$ cat src/rtl/mr_pkg.sv
// rtl/mr_pkg.sv - ALU op encoding, RV opcode/func3 constants and immediate helpers
package mr_pkg;

   localparam int ALU_OP_BITS = 4;

   typedef enum logic [ALU_OP_BITS-1:0] {
      ALU_ADD  = 4'd0,
      ALU_SUB  = 4'd1,
      ALU_SLL  = 4'd2,
      ALU_SLT  = 4'd3,
      ALU_SLTU = 4'd4,
      ALU_XOR  = 4'd5,
      ALU_SRL  = 4'd6,
      ALU_SRA  = 4'd7,
      ALU_OR   = 4'd8,
      ALU_AND  = 4'd9
   } alu_op_e;

   localparam logic [6:0] OPC_OP     = 7'b0110011;
   localparam logic [6:0] OPC_OP_IMM = 7'b0010011;
   localparam logic [6:0] OPC_LUI    = 7'b0110111;
   localparam logic [6:0] OPC_AUIPC  = 7'b0010111;

   localparam logic [2:0] F3_ADD  = 3'd0;
   localparam logic [2:0] F3_SLL  = 3'd1;
   localparam logic [2:0] F3_SLT  = 3'd2;
   localparam logic [2:0] F3_SLTU = 3'd3;
   localparam logic [2:0] F3_XOR  = 3'd4;
   localparam logic [2:0] F3_SR   = 3'd5;
   localparam logic [2:0] F3_OR   = 3'd6;
   localparam logic [2:0] F3_AND  = 3'd7;

   localparam logic [6:0] F7_BASE = 7'h00;
   localparam logic [6:0] F7_ALT  = 7'h20;

   // Immediates are returned signed so a size cast to XLEN sign-extends them.
   function automatic logic signed [31:0] imm_i(input logic [31:0] inst);
      return {{20{inst[31]}}, inst[31:20]};
   endfunction

   function automatic logic signed [31:0] imm_u(input logic [31:0] inst);
      return {inst[31:12], 12'h000};
   endfunction

   function automatic alu_op_e alu_from_f3(input logic [2:0] f3, input logic alt);
      alu_op_e op;
      op = ALU_ADD;
      case (f3)
         F3_ADD:  op = alt ? ALU_SUB : ALU_ADD;
         F3_SLL:  op = ALU_SLL;
         F3_SLT:  op = ALU_SLT;
         F3_SLTU: op = ALU_SLTU;
         F3_XOR:  op = ALU_XOR;
         F3_SR:   op = alt ? ALU_SRA : ALU_SRL;
         F3_OR:   op = ALU_OR;
         F3_AND:  op = ALU_AND;
      endcase
      return op;
   endfunction

endpackage

$ cat src/rtl/mr_regfile.sv
// rtl/mr_regfile.sv - register file, one write port and two async read ports with WB bypass
module mr_regfile #(
   parameter int XLEN  = 32,
   parameter int NREGS = 32
) (
   input  logic            clk,
   input  logic            we,
   input  logic [4:0]      wa,
   input  logic [XLEN-1:0] wd,
   input  logic [4:0]      ra1,
   output logic [XLEN-1:0] rd1,
   input  logic [4:0]      ra2,
   output logic [XLEN-1:0] rd2
);

   localparam int RW = $clog2(NREGS);

   logic [XLEN-1:0] regs [NREGS];
   logic            wr_ok;

   assign wr_ok = we && (wa != 5'd0) && (32'(wa) < NREGS);

   // Contents are deliberately left unreset.
   always_ff @(posedge clk) begin
      if (wr_ok) regs[wa[RW-1:0]] <= wd;
   end

   always_comb begin
      rd1 = '0;
      if (ra1 != 5'd0 && 32'(ra1) < NREGS) begin
         if (we && wa == ra1) rd1 = wd;
         else                 rd1 = regs[ra1[RW-1:0]];
      end
   end

   always_comb begin
      rd2 = '0;
      if (ra2 != 5'd0 && 32'(ra2) < NREGS) begin
         if (we && wa == ra2) rd2 = wd;
         else                 rd2 = regs[ra2[RW-1:0]];
      end
   end

endmodule

$ cat src/rtl/mr_decode.sv
// rtl/mr_decode.sv - decode/operand-fetch stage with scoreboard hazard stall and flush
module mr_decode
   import mr_pkg::*;
#(
   parameter int XLEN       = 32,
   parameter int NREGS      = 32,
   parameter int ALLOW_COMP = 0
) (
   input  logic                   clk,
   input  logic                   rst,
   input  logic                   in_valid,
   output logic                   in_ready,
   input  logic [31:0]            in_inst,
   input  logic [XLEN-1:0]        in_pc,
   output logic                   out_valid,
   input  logic                   out_ready,
   output logic [XLEN-1:0]        out_arg1,
   output logic [XLEN-1:0]        out_arg2,
   output logic [4:0]             out_dst,
   output logic [ALU_OP_BITS-1:0] out_alu_op,
   output logic                   out_illegal,
   input  logic                   flush,
   input  logic                   wb_valid,
   input  logic [4:0]             wb_reg,
   input  logic [XLEN-1:0]        wb_val
);

   localparam int RW  = $clog2(NREGS);
   localparam int SHW = (XLEN == 64) ? 6 : 5;
   // imm[11:0] bits above the shift amount must be zero for shift-immediates
   localparam logic [11:0] SH_HI = 12'hFFF << SHW;

   logic [6:0] opc;
   logic [4:0] rd, rs1, rs2;
   logic [2:0] f3;
   logic [6:0] f7;

   assign opc = in_inst[6:0];
   assign rd  = in_inst[11:7];
   assign f3  = in_inst[14:12];
   assign rs1 = in_inst[19:15];
   assign rs2 = in_inst[24:20];
   assign f7  = in_inst[31:25];

   logic [XLEN-1:0] rs1_val, rs2_val, imm_i_x, imm_u_x;

   assign imm_i_x = XLEN'(imm_i(in_inst));
   assign imm_u_x = XLEN'(imm_u(in_inst));

   mr_regfile #(.XLEN(XLEN), .NREGS(NREGS)) u_regfile (
      .clk (clk),
      .we  (wb_valid),
      .wa  (wb_reg),
      .wd  (wb_val),
      .ra1 (rs1),
      .rd1 (rs1_val),
      .ra2 (rs2),
      .rd2 (rs2_val)
   );

   logic [XLEN-1:0] d_arg1, d_arg2;
   logic [4:0]      d_dst;
   alu_op_e         d_op;
   logic            d_ill;
   logic            use_rs1, use_rs2, use_rd;
   logic            is16;

   assign is16 = (in_inst[1:0] != 2'b11);

   always_comb begin
      d_arg1  = '0;
      d_arg2  = '0;
      d_op    = ALU_ADD;
      d_ill   = 1'b0;
      use_rs1 = 1'b0;
      use_rs2 = 1'b0;
      use_rd  = 1'b0;
      case (opc)
         OPC_OP_IMM: begin
            use_rs1 = 1'b1;
            use_rd  = 1'b1;
            d_arg1  = rs1_val;
            d_arg2  = imm_i_x;
            d_op    = alu_from_f3(f3, (f3 == F3_SR) && in_inst[30]);
            if (f3 == F3_SLL || f3 == F3_SR)
               d_ill = |(in_inst[31:20] & SH_HI & ((f3 == F3_SR) ? 12'hBFF : 12'hFFF));
         end
         OPC_OP: begin
            use_rs1 = 1'b1;
            use_rs2 = 1'b1;
            use_rd  = 1'b1;
            d_arg1  = rs1_val;
            d_arg2  = rs2_val;
            d_op    = alu_from_f3(f3, f7 == F7_ALT);
            d_ill   = !((f7 == F7_BASE) ||
                        ((f7 == F7_ALT) && (f3 == F3_ADD || f3 == F3_SR)));
         end
         OPC_LUI: begin
            use_rd = 1'b1;
            d_arg2 = imm_u_x;
         end
         OPC_AUIPC: begin
            use_rd = 1'b1;
            d_arg1 = in_pc;
            d_arg2 = imm_u_x;
         end
         default: d_ill = 1'b1;
      endcase
      // A 16-bit word is either a length error or a legal-length op we do not decode.
      if (is16 && (ALLOW_COMP == 0)) d_ill = 1'b1;
      if (is16 && (ALLOW_COMP != 0)) d_ill = 1'b1;
      if ((use_rs1 && 32'(rs1) >= NREGS) || (use_rs2 && 32'(rs2) >= NREGS) ||
          (use_rd && 32'(rd) >= NREGS))
         d_ill = 1'b1;
      if (d_ill) begin
         d_arg1  = '0;
         d_arg2  = '0;
         d_op    = ALU_ADD;
         use_rs1 = 1'b0;
         use_rs2 = 1'b0;
         use_rd  = 1'b0;
      end
      d_dst = use_rd ? rd : 5'd0;
   end

   logic [NREGS-1:0] pending;
   logic             hazard, accept;

   // A writer is in flight if pending and not retiring this cycle, or sitting in the output register.
   function automatic logic reg_busy(input logic [4:0] r, input logic [NREGS-1:0] pend,
                                     input logic wbv, input logic [4:0] wbr,
                                     input logic ov, input logic [4:0] od);
      if (r == 5'd0 || 32'(r) >= NREGS) return 1'b0;
      return (pend[r[RW-1:0]] && !(wbv && wbr == r)) || (ov && od == r);
   endfunction

   assign hazard = in_valid &&
      ((use_rs1 && reg_busy(rs1, pending, wb_valid, wb_reg, out_valid, out_dst)) ||
       (use_rs2 && reg_busy(rs2, pending, wb_valid, wb_reg, out_valid, out_dst)) ||
       (use_rd  && reg_busy(rd,  pending, wb_valid, wb_reg, out_valid, out_dst)));

   assign in_ready = !rst && !flush && !hazard && (!out_valid || out_ready);
   assign accept   = in_valid && in_ready;

   always_ff @(posedge clk) begin
      if (rst) begin
         out_valid   <= 1'b0;
         out_arg1    <= '0;
         out_arg2    <= '0;
         out_dst     <= 5'd0;
         out_alu_op  <= ALU_ADD;
         out_illegal <= 1'b0;
         pending     <= '0;
      end else begin
         if (flush) begin
            out_valid <= 1'b0;
         end else if (accept) begin
            out_valid   <= 1'b1;
            out_arg1    <= d_arg1;
            out_arg2    <= d_arg2;
            out_dst     <= d_dst;
            out_alu_op  <= d_op;
            out_illegal <= d_ill;
         end else if (out_ready) begin
            out_valid <= 1'b0;
         end
         // Clear first so a same-cycle set of the same register wins.
         if (wb_valid && 32'(wb_reg) < NREGS)
            pending[wb_reg[RW-1:0]] <= 1'b0;
         if (out_valid && out_ready && !out_illegal && out_dst != 5'd0)
            pending[out_dst[RW-1:0]] <= 1'b1;
      end
   end

endmodule

$ cat config.mk
export PLATFORM = ihp-sg13g2
export DESIGN_NAME = mr_decode
export DESIGN_NICKNAME = d
export VERILOG_FILES = /design/src/rtl/mr_pkg.sv /design/src/rtl/mr_regfile.sv /design/src/rtl/mr_decode.sv
export SDC_FILE = /design/constraint.sdc
export NUM_CORES = 2
export LEC_CHECK = 0
export BUFFER_PORTS_ARGS = -buffer_cell sg13g2_buf_2
export CORE_MARGIN = 22
export CORE_UTILIZATION = 24
export DETAILED_ROUTE_END_ITERATION = 8
export PLACE_DENSITY = 0.41
export SYNTH_ARGS = -nofsm -noshare
export SYNTH_HDL_FRONTEND = slang
export SYNTH_SLANG_ARGS = --single-unit
$ cat constraint.sdc
create_clock -name clk -period 3 [get_ports clk]
set_input_delay 0.15 -clock clk [delete_from_list [all_inputs] [get_ports clk]]
set_output_delay 0.15 -clock clk [all_outputs]
set_load 0.05 [all_outputs]
$ cat ihp-sg13g2_excerpts/config.mk
# Excerpt of ihp-sg13g2/config.mk
# A value set with ?= is a default, which the design's own settings replace.
export DONT_USE_CELLS += \
sg13g2_lgcp_1 \
sg13g2_sighold \
sg13g2_slgcp_1 \
sg13g2_dfrbp_2
export MIN_ROUTING_LAYER    ?= Metal2
export MAX_ROUTING_LAYER    ?= Metal5
$ cat ihp-sg13g2_excerpts/tech.lef
# Excerpt of ihp-sg13g2/lef/sg13g2_tech.lef
LAYER Metal1
  TYPE ROUTING ;
  DIRECTION HORIZONTAL ;
  PITCH 0.42 ;
  WIDTH 0.16 ;
END Metal1
LAYER Metal2
  TYPE ROUTING ;
  DIRECTION VERTICAL ;
  PITCH 0.48 ;
  WIDTH 0.20 ;
END Metal2
LAYER Metal3
  TYPE ROUTING ;
  DIRECTION HORIZONTAL ;
  PITCH 0.42 ;
  WIDTH 0.20 ;
END Metal3
LAYER Metal4
  TYPE ROUTING ;
  DIRECTION VERTICAL ;
  PITCH 0.48 ;
  WIDTH 0.20 ;
END Metal4
LAYER Metal5
  TYPE ROUTING ;
  DIRECTION HORIZONTAL ;
  PITCH 0.42 ;
  WIDTH 0.20 ;
END Metal5
# Excerpt of ihp-sg13g2/lef/sg13g2_stdcell.lef
SITE CoreSite
  CLASS CORE ;
  SIZE 0.48 BY 3.78 ;
END CoreSite
$ cat ihp-sg13g2_excerpts/setRC.tcl
# Excerpt of ihp-sg13g2/setRC.tcl
# Resistance in kohm and capacitance in pF, per um of wire. Final timing uses extracted values instead.
set_layer_rc -layer Metal2 -resistance 2.53519E-03 -capacitance 1.69121E-04
set_layer_rc -layer Metal3 -resistance 1.54329E-03 -capacitance 1.82832E-04
set_layer_rc -layer Metal4 -resistance 6.31424E-04 -capacitance 1.66454E-04
set_layer_rc -layer Metal5 -resistance 6.84051E-04 -capacitance 8.57431E-05
set_wire_rc -signal -resistance 2.07259E-03 -capacitance 1.73072E-04
set_wire_rc -clock -resistance 2.48603E-03 -capacitance 1.44812E-04
$ cat ihp-sg13g2_excerpts/cells.lib
/* Parts of the Liberty data used for synthesis and timing (excerpt, values as in the source). It
   holds, for a selection of cell families, the type with the most instances after synthesis. Some
   cells of the worst setup path after synthesis are included. Some of that path's arcs have their
   delay table, in full. Where several tables fit an arc's edges, the slowest sets its delay; tables
   that set no delay on this path are left out. Further tables are examples, with their first few
   index points only. Everything else is left out. */
/* ihp-sg13g2/lib/sg13g2_stdcell_typ_1p20V_25C.lib */
library (sg13g2_stdcell_typ_1p20V_25C) {
  delay_model : table_lookup;
  capacitive_load_unit (1,pf);
  leakage_power_unit : "1pW";
  time_unit : "1ns";
  voltage_unit : "1V";
  nom_temperature : 25;
  nom_voltage : 1.2;
  operating_conditions (sg13g2_stdcell_typ_1p20V_25C) {
    process : 1;
    temperature : 25;
    voltage : 1.2;
  }
  power_lut_template (POWER_7x7ds1) {
    variable_1 : input_transition_time;
    variable_2 : total_output_net_capacitance;
  }
  lu_table_template (TIMING_DELAY_7x7ds1) {
    variable_1 : input_net_transition;
    variable_2 : total_output_net_capacitance;
  }
  power_lut_template (passive_POWER_7x1ds1) {
    variable_1 : input_transition_time;
  }
  cell (sg13g2_buf_1) {
    area : 7.2576;
    cell_leakage_power : 110.317;
    pin (X) {
      direction : "output";
      function : "A";
    }
    pin (A) {
      direction : "input";
      capacitance : 0.00226339;
    }
  }
  cell (sg13g2_dfrbpq_1) {
    area : 48.9888;
    cell_leakage_power : 510.516;
    pin (Q) {
      direction : "output";
      function : "IQ";
      timing () {
        related_pin : "CLK";
        timing_sense : non_unate;
        timing_type : rising_edge;
        cell_rise (TIMING_DELAY_7x7ds1) {
          index_1 ("0.0186, 0.0966, 0.174, 0.3294, 0.6408, 1.263, 2.5074");
          index_2 ("0.001, 0.0234, 0.039, 0.0648, 0.108, 0.18, 0.3");
          values ( \
            "0.156312, 0.221556, 0.264872, 0.336742, 0.456284, 0.655461, 0.98727", \
            "0.193883, 0.259702, 0.303134, 0.374646, 0.494267, 0.693571, 1.02603", \
            "0.219552, 0.28525, 0.328671, 0.400172, 0.519756, 0.718981, 1.05283", \
            "0.258003, 0.323679, 0.367198, 0.438686, 0.558207, 0.75734, 1.0894", \
            "0.313349, 0.378983, 0.422406, 0.494019, 0.613563, 0.812697, 1.14462", \
            "0.389671, 0.455303, 0.498808, 0.570266, 0.689911, 0.889149, 1.22102", \
            "0.492522, 0.55849, 0.601935, 0.673454, 0.793027, 0.992345, 1.32417" \
          );
        }
      }
    }
    pin (CLK) {
      direction : "input";
      capacitance : 0.00276968;
      internal_power () {
        rise_power (passive_POWER_7x1ds1) {
          index_1 ("0.0186, 0.0966");
          values ( \
            "0.0110468, 0.0106605" \
          );
        }
      }
    }
    pin (D) {
      direction : "input";
      capacitance : 0.00141962;
    }
    pin (RESET_B) {
      direction : "input";
      capacitance : 0.00508666;
    }
    ff (IQ,IQN) {
      clear : "RESET_B'";
      clocked_on : "CLK";
      next_state : "D";
    }
  }
  cell (sg13g2_mux2_1) {
    area : 18.144;
    cell_leakage_power : 246.339;
    pin (X) {
      direction : "output";
      function : "(!S*A0)+(S*A1)";
      timing () {
        related_pin : "S";
        timing_sense : negative_unate;
        timing_type : combinational;
        when : "(A0 * !A1)";
        cell_fall (TIMING_DELAY_7x7ds1) {
          index_1 ("0.0186, 0.0966, 0.174, 0.3294, 0.6408, 1.263, 2.5074");
          index_2 ("0.001, 0.0234, 0.039, 0.0648, 0.108, 0.18, 0.3");
          values ( \
            "0.138607, 0.204684, 0.240811, 0.299048, 0.395457, 0.555442, 0.821987", \
            "0.171992, 0.237997, 0.274246, 0.332492, 0.428918, 0.58914, 0.855724", \
            "0.193266, 0.259153, 0.295551, 0.353757, 0.450214, 0.610351, 0.876965", \
            "0.223782, 0.289763, 0.326061, 0.384371, 0.480781, 0.640974, 0.90745", \
            "0.268417, 0.334422, 0.370815, 0.429111, 0.525507, 0.685743, 0.952196", \
            "0.330238, 0.396961, 0.433315, 0.491585, 0.588106, 0.748273, 1.01484", \
            "0.412935, 0.481315, 0.517845, 0.576458, 0.672935, 0.833431, 1.0999" \
          );
        }
      }
      internal_power () {
        related_pin : "S";
        rise_power (POWER_7x7ds1) {
          index_1 ("0.0186, 0.0966, 0.174");
          index_2 ("0.001, 0.0234");
          values ( \
            "0.00907677, 0.00945737", \
            "0.00898543, 0.00934673", \
            "0.00895423, 0.00924473" \
          );
        }
      }
    }
    pin (A0) {
      direction : "input";
      capacitance : 0.00278055;
    }
    pin (A1) {
      direction : "input";
      capacitance : 0.00288461;
    }
    pin (S) {
      direction : "input";
      capacitance : 0.00505031;
    }
  }
  cell (sg13g2_xor2_1) {
    area : 14.5152;
    pin (X) {
      direction : "output";
      function : "(A^B)";
      timing () {
        related_pin : "A";
        timing_sense : non_unate;
        timing_type : combinational;
        cell_fall (TIMING_DELAY_7x7ds1) {
          index_1 ("0.0186, 0.0966, 0.174, 0.3294, 0.6408, 1.263, 2.5074");
          index_2 ("0.001, 0.0234, 0.039, 0.0648, 0.108, 0.18, 0.3");
          values ( \
            "0.0442517, 0.138955, 0.203047, 0.308516, 0.485117, 0.778595, 1.26784", \
            "0.0733045, 0.176361, 0.240873, 0.346497, 0.523016, 0.817126, 1.30596", \
            "0.0923282, 0.208669, 0.275815, 0.382617, 0.559262, 0.853101, 1.34247", \
            "0.118799, 0.262004, 0.336922, 0.450603, 0.630615, 0.925128, 1.41487", \
            "0.154681, 0.345618, 0.437192, 0.567401, 0.763574, 1.06858, 1.56023", \
            "0.201595, 0.469382, 0.588273, 0.752501, 0.985054, 1.32551, 1.84362", \
            "0.266213, 0.638315, 0.806683, 1.02747, 1.32559, 1.73985, 2.33339" \
          );
        }
      }
    }
    pin (A) {
      direction : "input";
      capacitance : 0.00574527;
    }
    pin (B) {
      direction : "input";
      capacitance : 0.00513561;
    }
  }
}
# [Use of the excerpt's cells after synthesis]
[synth_cells_by_type] cell="mux2_1" count=1175 total_area_um2=21319.2
[synth_cells_by_type] cell="dfrbpq_1" count=1099 total_area_um2=53838.7
[synth_cells_by_type] cell="buf_1" count=326 total_area_um2=2366.0
[synth_cells_by_type] cell="xor2_1" count=20 total_area_um2=290.3
[synth_cells_by_type] cell="other types (36)" count=2071 total_area_um2=33799.9
[synth_cells_by_type] cell="all cells" count=4691 total_area_um2=111614.0

# [Slew, load and delay along the worst setup path after synthesis]
# OpenSTA, ideal clock, no wires.
[synth_launch] path_kind="register to register" launch_clock_arrival_ns=0.0000
[synth_arcs] cell="dfrbpq_1" pins="CLK -> Q" edges="rise -> rise" in_slew_ns=0.0000 fanout=2 output_load_pF=0.0539 arc_delay_ns=0.2972
[synth_arcs] cell="buf_4" pins="A -> X" edges="rise -> rise" in_slew_ns=0.2252 fanout=8 output_load_pF=0.0311 arc_delay_ns=0.1829
[synth_arcs] cell="xor2_1" pins="A -> X" edges="rise -> fall" in_slew_ns=0.0560 fanout=1 output_load_pF=0.0030 arc_delay_ns=0.0671
[synth_arcs] cell="nor4_1" pins="A -> Y" edges="fall -> rise" in_slew_ns=0.0460 fanout=1 output_load_pF=0.0031 arc_delay_ns=0.1500
[synth_arcs] cell="nand3_1" pins="B -> Y" edges="rise -> fall" in_slew_ns=0.1172 fanout=2 output_load_pF=0.0056 arc_delay_ns=0.1141
[synth_arcs] cell="and4_1" pins="B -> X" edges="fall -> fall" in_slew_ns=0.0805 fanout=1 output_load_pF=0.0030 arc_delay_ns=0.1040
[synth_arcs] cell="a221oi_1" pins="A1 -> Y" edges="fall -> rise" in_slew_ns=0.0248 fanout=1 output_load_pF=0.0030 arc_delay_ns=0.1274
[synth_arcs] cell="a221oi_1" pins="A2 -> Y" edges="rise -> fall" in_slew_ns=0.1088 fanout=1 output_load_pF=0.0084 arc_delay_ns=0.1272
[synth_arcs] cell="buf_8" pins="A -> X" edges="fall -> fall" in_slew_ns=0.1022 fanout=8 output_load_pF=0.0226 arc_delay_ns=0.1098
[synth_arcs] cell="nand2_2" pins="A -> Y" edges="fall -> rise" in_slew_ns=0.0269 fanout=1 output_load_pF=0.0087 arc_delay_ns=0.0340
[synth_arcs] cell="buf_8" pins="A -> X" edges="rise -> rise" in_slew_ns=0.0331 fanout=3 output_load_pF=0.0348 arc_delay_ns=0.0762
[synth_arcs] cell="buf_16" pins="A -> X" edges="rise -> rise" in_slew_ns=0.0313 fanout=10 output_load_pF=0.1122 arc_delay_ns=0.0842
[synth_arcs] cell="buf_16" pins="A -> X" edges="rise -> rise" in_slew_ns=0.0420 fanout=10 output_load_pF=0.0510 arc_delay_ns=0.0772
[synth_arcs] cell="mux2_1" pins="S -> X" edges="rise -> fall" in_slew_ns=0.0276 fanout=1 output_load_pF=0.0014 arc_delay_ns=0.1437
[synth_capture] arrival_ns=1.6948 required_time_ns=2.8782 setup_slack_ns=1.1833

==> reports/qor.txt <==
Status - complete, but fails checks
Failing checks - fanout limit
Cell Int Power - 0.0359 W
Combinational share of power - 11.9%
Critical path class - in -> out
Yosys top cell by area - dfrbpq_1
CTS resizes - 0
Initial antenna violation count - 6
1st-iter DRT viols - 2500
Worst-Margin Slew - 1.39 ns
Total number of vias - 43.9k
Switching Share - 19.6%
First-pass GRT wire length - 499000 um
Final min period - 2.75 ns
Share of cells above drive strength 1 - 9.52%
Netlist cell types - 40
Crit path capture type - output port
# hold bufs at CTS - 65
Power Density - 339 nW/um^2
Register area share after synthesis - 48.2%
Metal4 WL - 7900 um
Post-Route WL - 380000 um
Critical path, cell by cell - dlygate4sd3_1 -> buf_2 -> buf_1 -> mux4_1 -> nand3_1 -> and4_1 -> a221oi_1 -> a221oi_1 -> buf_1 -> nand2_1 -> a21oi_1 -> buf_2
Critical Path Start Type - input port
DP HPWL - 294000 um
Max stage delay on crit path - 0.34 ns
DIE AREA - 527000 sq um
CP delay by family, top - buffers and inverters
Slew Limit Fails - 0
Skew final - 0.0235 ns
Metal3 wire len - 189000 um
Post-synthesis cell count - 4691
Starting Density - 24.1%
Yosys top cell area share - 48.2%
Max Cap Viol - 0
Cts bufs inserted - 187
Mapped Area - 112000 sq um
Setup TNS - 0 ns
Critical Path AT - 2.60 ns
Total power - 0.0447 W
Filler cell count - 30.2k
YS warnings - 2
# Taps - 0
Rows - 180
Avg Inst Size Synth - 23.8 sq um
Unrepaired setup endpoints after global routing - no
Via/cell ratio - 6.80
Die height - 726 um
CTS Sinks - 1099
Leakage Power - 21600 nW
Hold Path Class - in -> reg
NetSw - 0.00877 W
Sequential Power Share - 55.1%
Pins over their fanout limit - 1
Reg clk slew, reported paths - 0.03 ns
Largest cells by area after synthesis - dfrbpq_1 48%, mux2_1 19%, mux4_1 16%
Vias in the first global route - 46.3k
Reg area - 53800 sq um
Layout area overhead - 18.3%
Hold Vio Cnt, Final - 0
Setup bufs post-CTS - 0
DRC viols - 0
WL/cell - 58.9 um
Peak supply drop - 8400 uV
# IOs - 183
Commonest cells after routing, fill and taps aside - 1175 x mux2_1, 1099 x dfrbpq_1, 1099 x tiehi
CTS root buf - buf_16
Final setup violation count - 0
CTS HTree Levels - 5
Multi-input gate area - 51400 sq um
Final net count - 6546
Clock tree buffer depth - 4
RePlAce Congestion - 0.507
Slowest stage cell, crit path - dlygate4sd3_1
Bufs and invs on worst path - 5
Pre-antenna DRT Iters - 5
Overall Global Routing Usage - 9.06%
Pin count of the biggest net entering global routing - 17
Max_slew headroom - 44.4%
Core area - 464000 sq um
R2R setup slack - 0.77 ns
Max Clock Freq - 0.364 GHz
Tcrit/Tclk final - 91.7%
Crit path max fanout - 7
Yosys reg bits - 1099
Clock latency at the later pin of the worst-skew pair - 0.46 ns
I/O Buffers - 182
Chip width - 726 um
Wl on Metal2 - 181000 um
Antenna-violating nets left - 0
TritonCTS clock tree - done
Grt total ovfl - 0
Clock power share - 33.0%
Worst EP required - 2.85 ns
Leading cell type in the layout, fill and taps excluded - mux2_1
-- layer usage --
layer   part of all wire [%]  track usage [%]  up-vias
Metal5                  0.61            0.197        -
Metal4                   2.1            0.162       45
Metal3                    50             16.4      891
Metal2                    48             19.8    21700
Metal1                     -                -    21300
-- kinds of logic after synthesis --
| kind of cell | after synthesis | synth area share (%) |
|---|---|---|
| muxes | 1631 | 34.7 |
| buffers and inverters | 663 | 5.74 |
| DFF | 1099 | 48.2 |
| xor gates and xnor gates | 31 | 0.403 |
| AOI/OAI and AO/OA | 573 | 5.39 |
| and+or+nand+nor | 693 | 5.55 |
| other | 1 | 0.00650 |
-- flip-flops by register name, indices dropped and copies added (netlist names) --
name,cells
out_illegal,1
pending,32
out_valid,1
out_arg2,32
out_alu_op,4
out_dst,5
u_regfile.regs,992
out_arg1,32
-- cells in the mapped netlist, drive strengths merged --
cell and number:
and3 3, mux4 456, nand3 52, and4 13
nor3 32, or3 1, a21o 22, or2 9
nand2b 149, o21ai 197, nand3b 21, mux2 1175
a21oi 111, a22oi 160, or4 4, nand4 31
dfrbpq 1099, xor2 20, inv 83, xnor2 11
and2 25, nand2 100, nor4 10, nor2 126
tiehi 1, a221oi 83, buf 580, nor2b 117
-- path summary, 6_finish.rpt --
kind,depth (start not counted),endpoint,startpoint
setup reg to reg,10,out_valid,pending[22]
setup / recovery,12,in_ready,in_inst[8]
hold reg to reg,2,u_regfile.regs[3][9],u_regfile.regs[3][9]
hold / removal,4,out_arg1[3],in_pc[3]
-- worst register-to-register path, stage delays in order (launching register included) --
cell and delay, ns:
dfrbpq_1 0.21, o21ai_1 0.30, a22oi_1 0.24, a21oi_1 0.19, nor4_2 0.07, a221oi_1 0.20, nand2_2 0.10, buf_8 0.12
buf_1 0.18, a21oi_1 0.10, dlygate4sd3_1 0.37
-- per-stage QoR --
step,utilization (%),instance area [sq um],hold slack (ns),instances,worst slack [ns]
2_1_floorplan,-,120000,0.260,5789,1.18
3_3_place_gp,26.3,122000,0.287,6185,0.303
3_5_place_dp,26.3,122000,0.293,6185,0.255
4_1_cts,28.5,132000,0.00110,6448,0.237
5_1_grt,28.5,132000,0.0115,6449,0.0542
6_report,28.5,132000,0.127,6449,0.249
-- power by group through the flow --
stage	Sequential (W)	Clock, W	Combinational (W)
2_1_floorplan	0.0241	0	0.00405
3_3_place_gp	0.0248	0	0.00521
3_5_place_dp	0.0248	0	0.00519
4_1_cts	0.0246	0.0148	0.00529
5_1_grt	0.0249	0.0154	0.00571
6_report	0.0246	0.0148	0.00531
-- cell type report --
cell class / count / share of cell area (%)
diodes: 1 / 0.00412
clock buffers: 198 / 6.80
inverters: 83 / 0.344
multi-input cells: 2928 / 38.9
flip-flops and latches: 1099 / 40.8
tie cells: 1099 / 6.04
repair buffers: 1041 / 7.14
No activity file was read; power rests on OpenSTA's default activity.
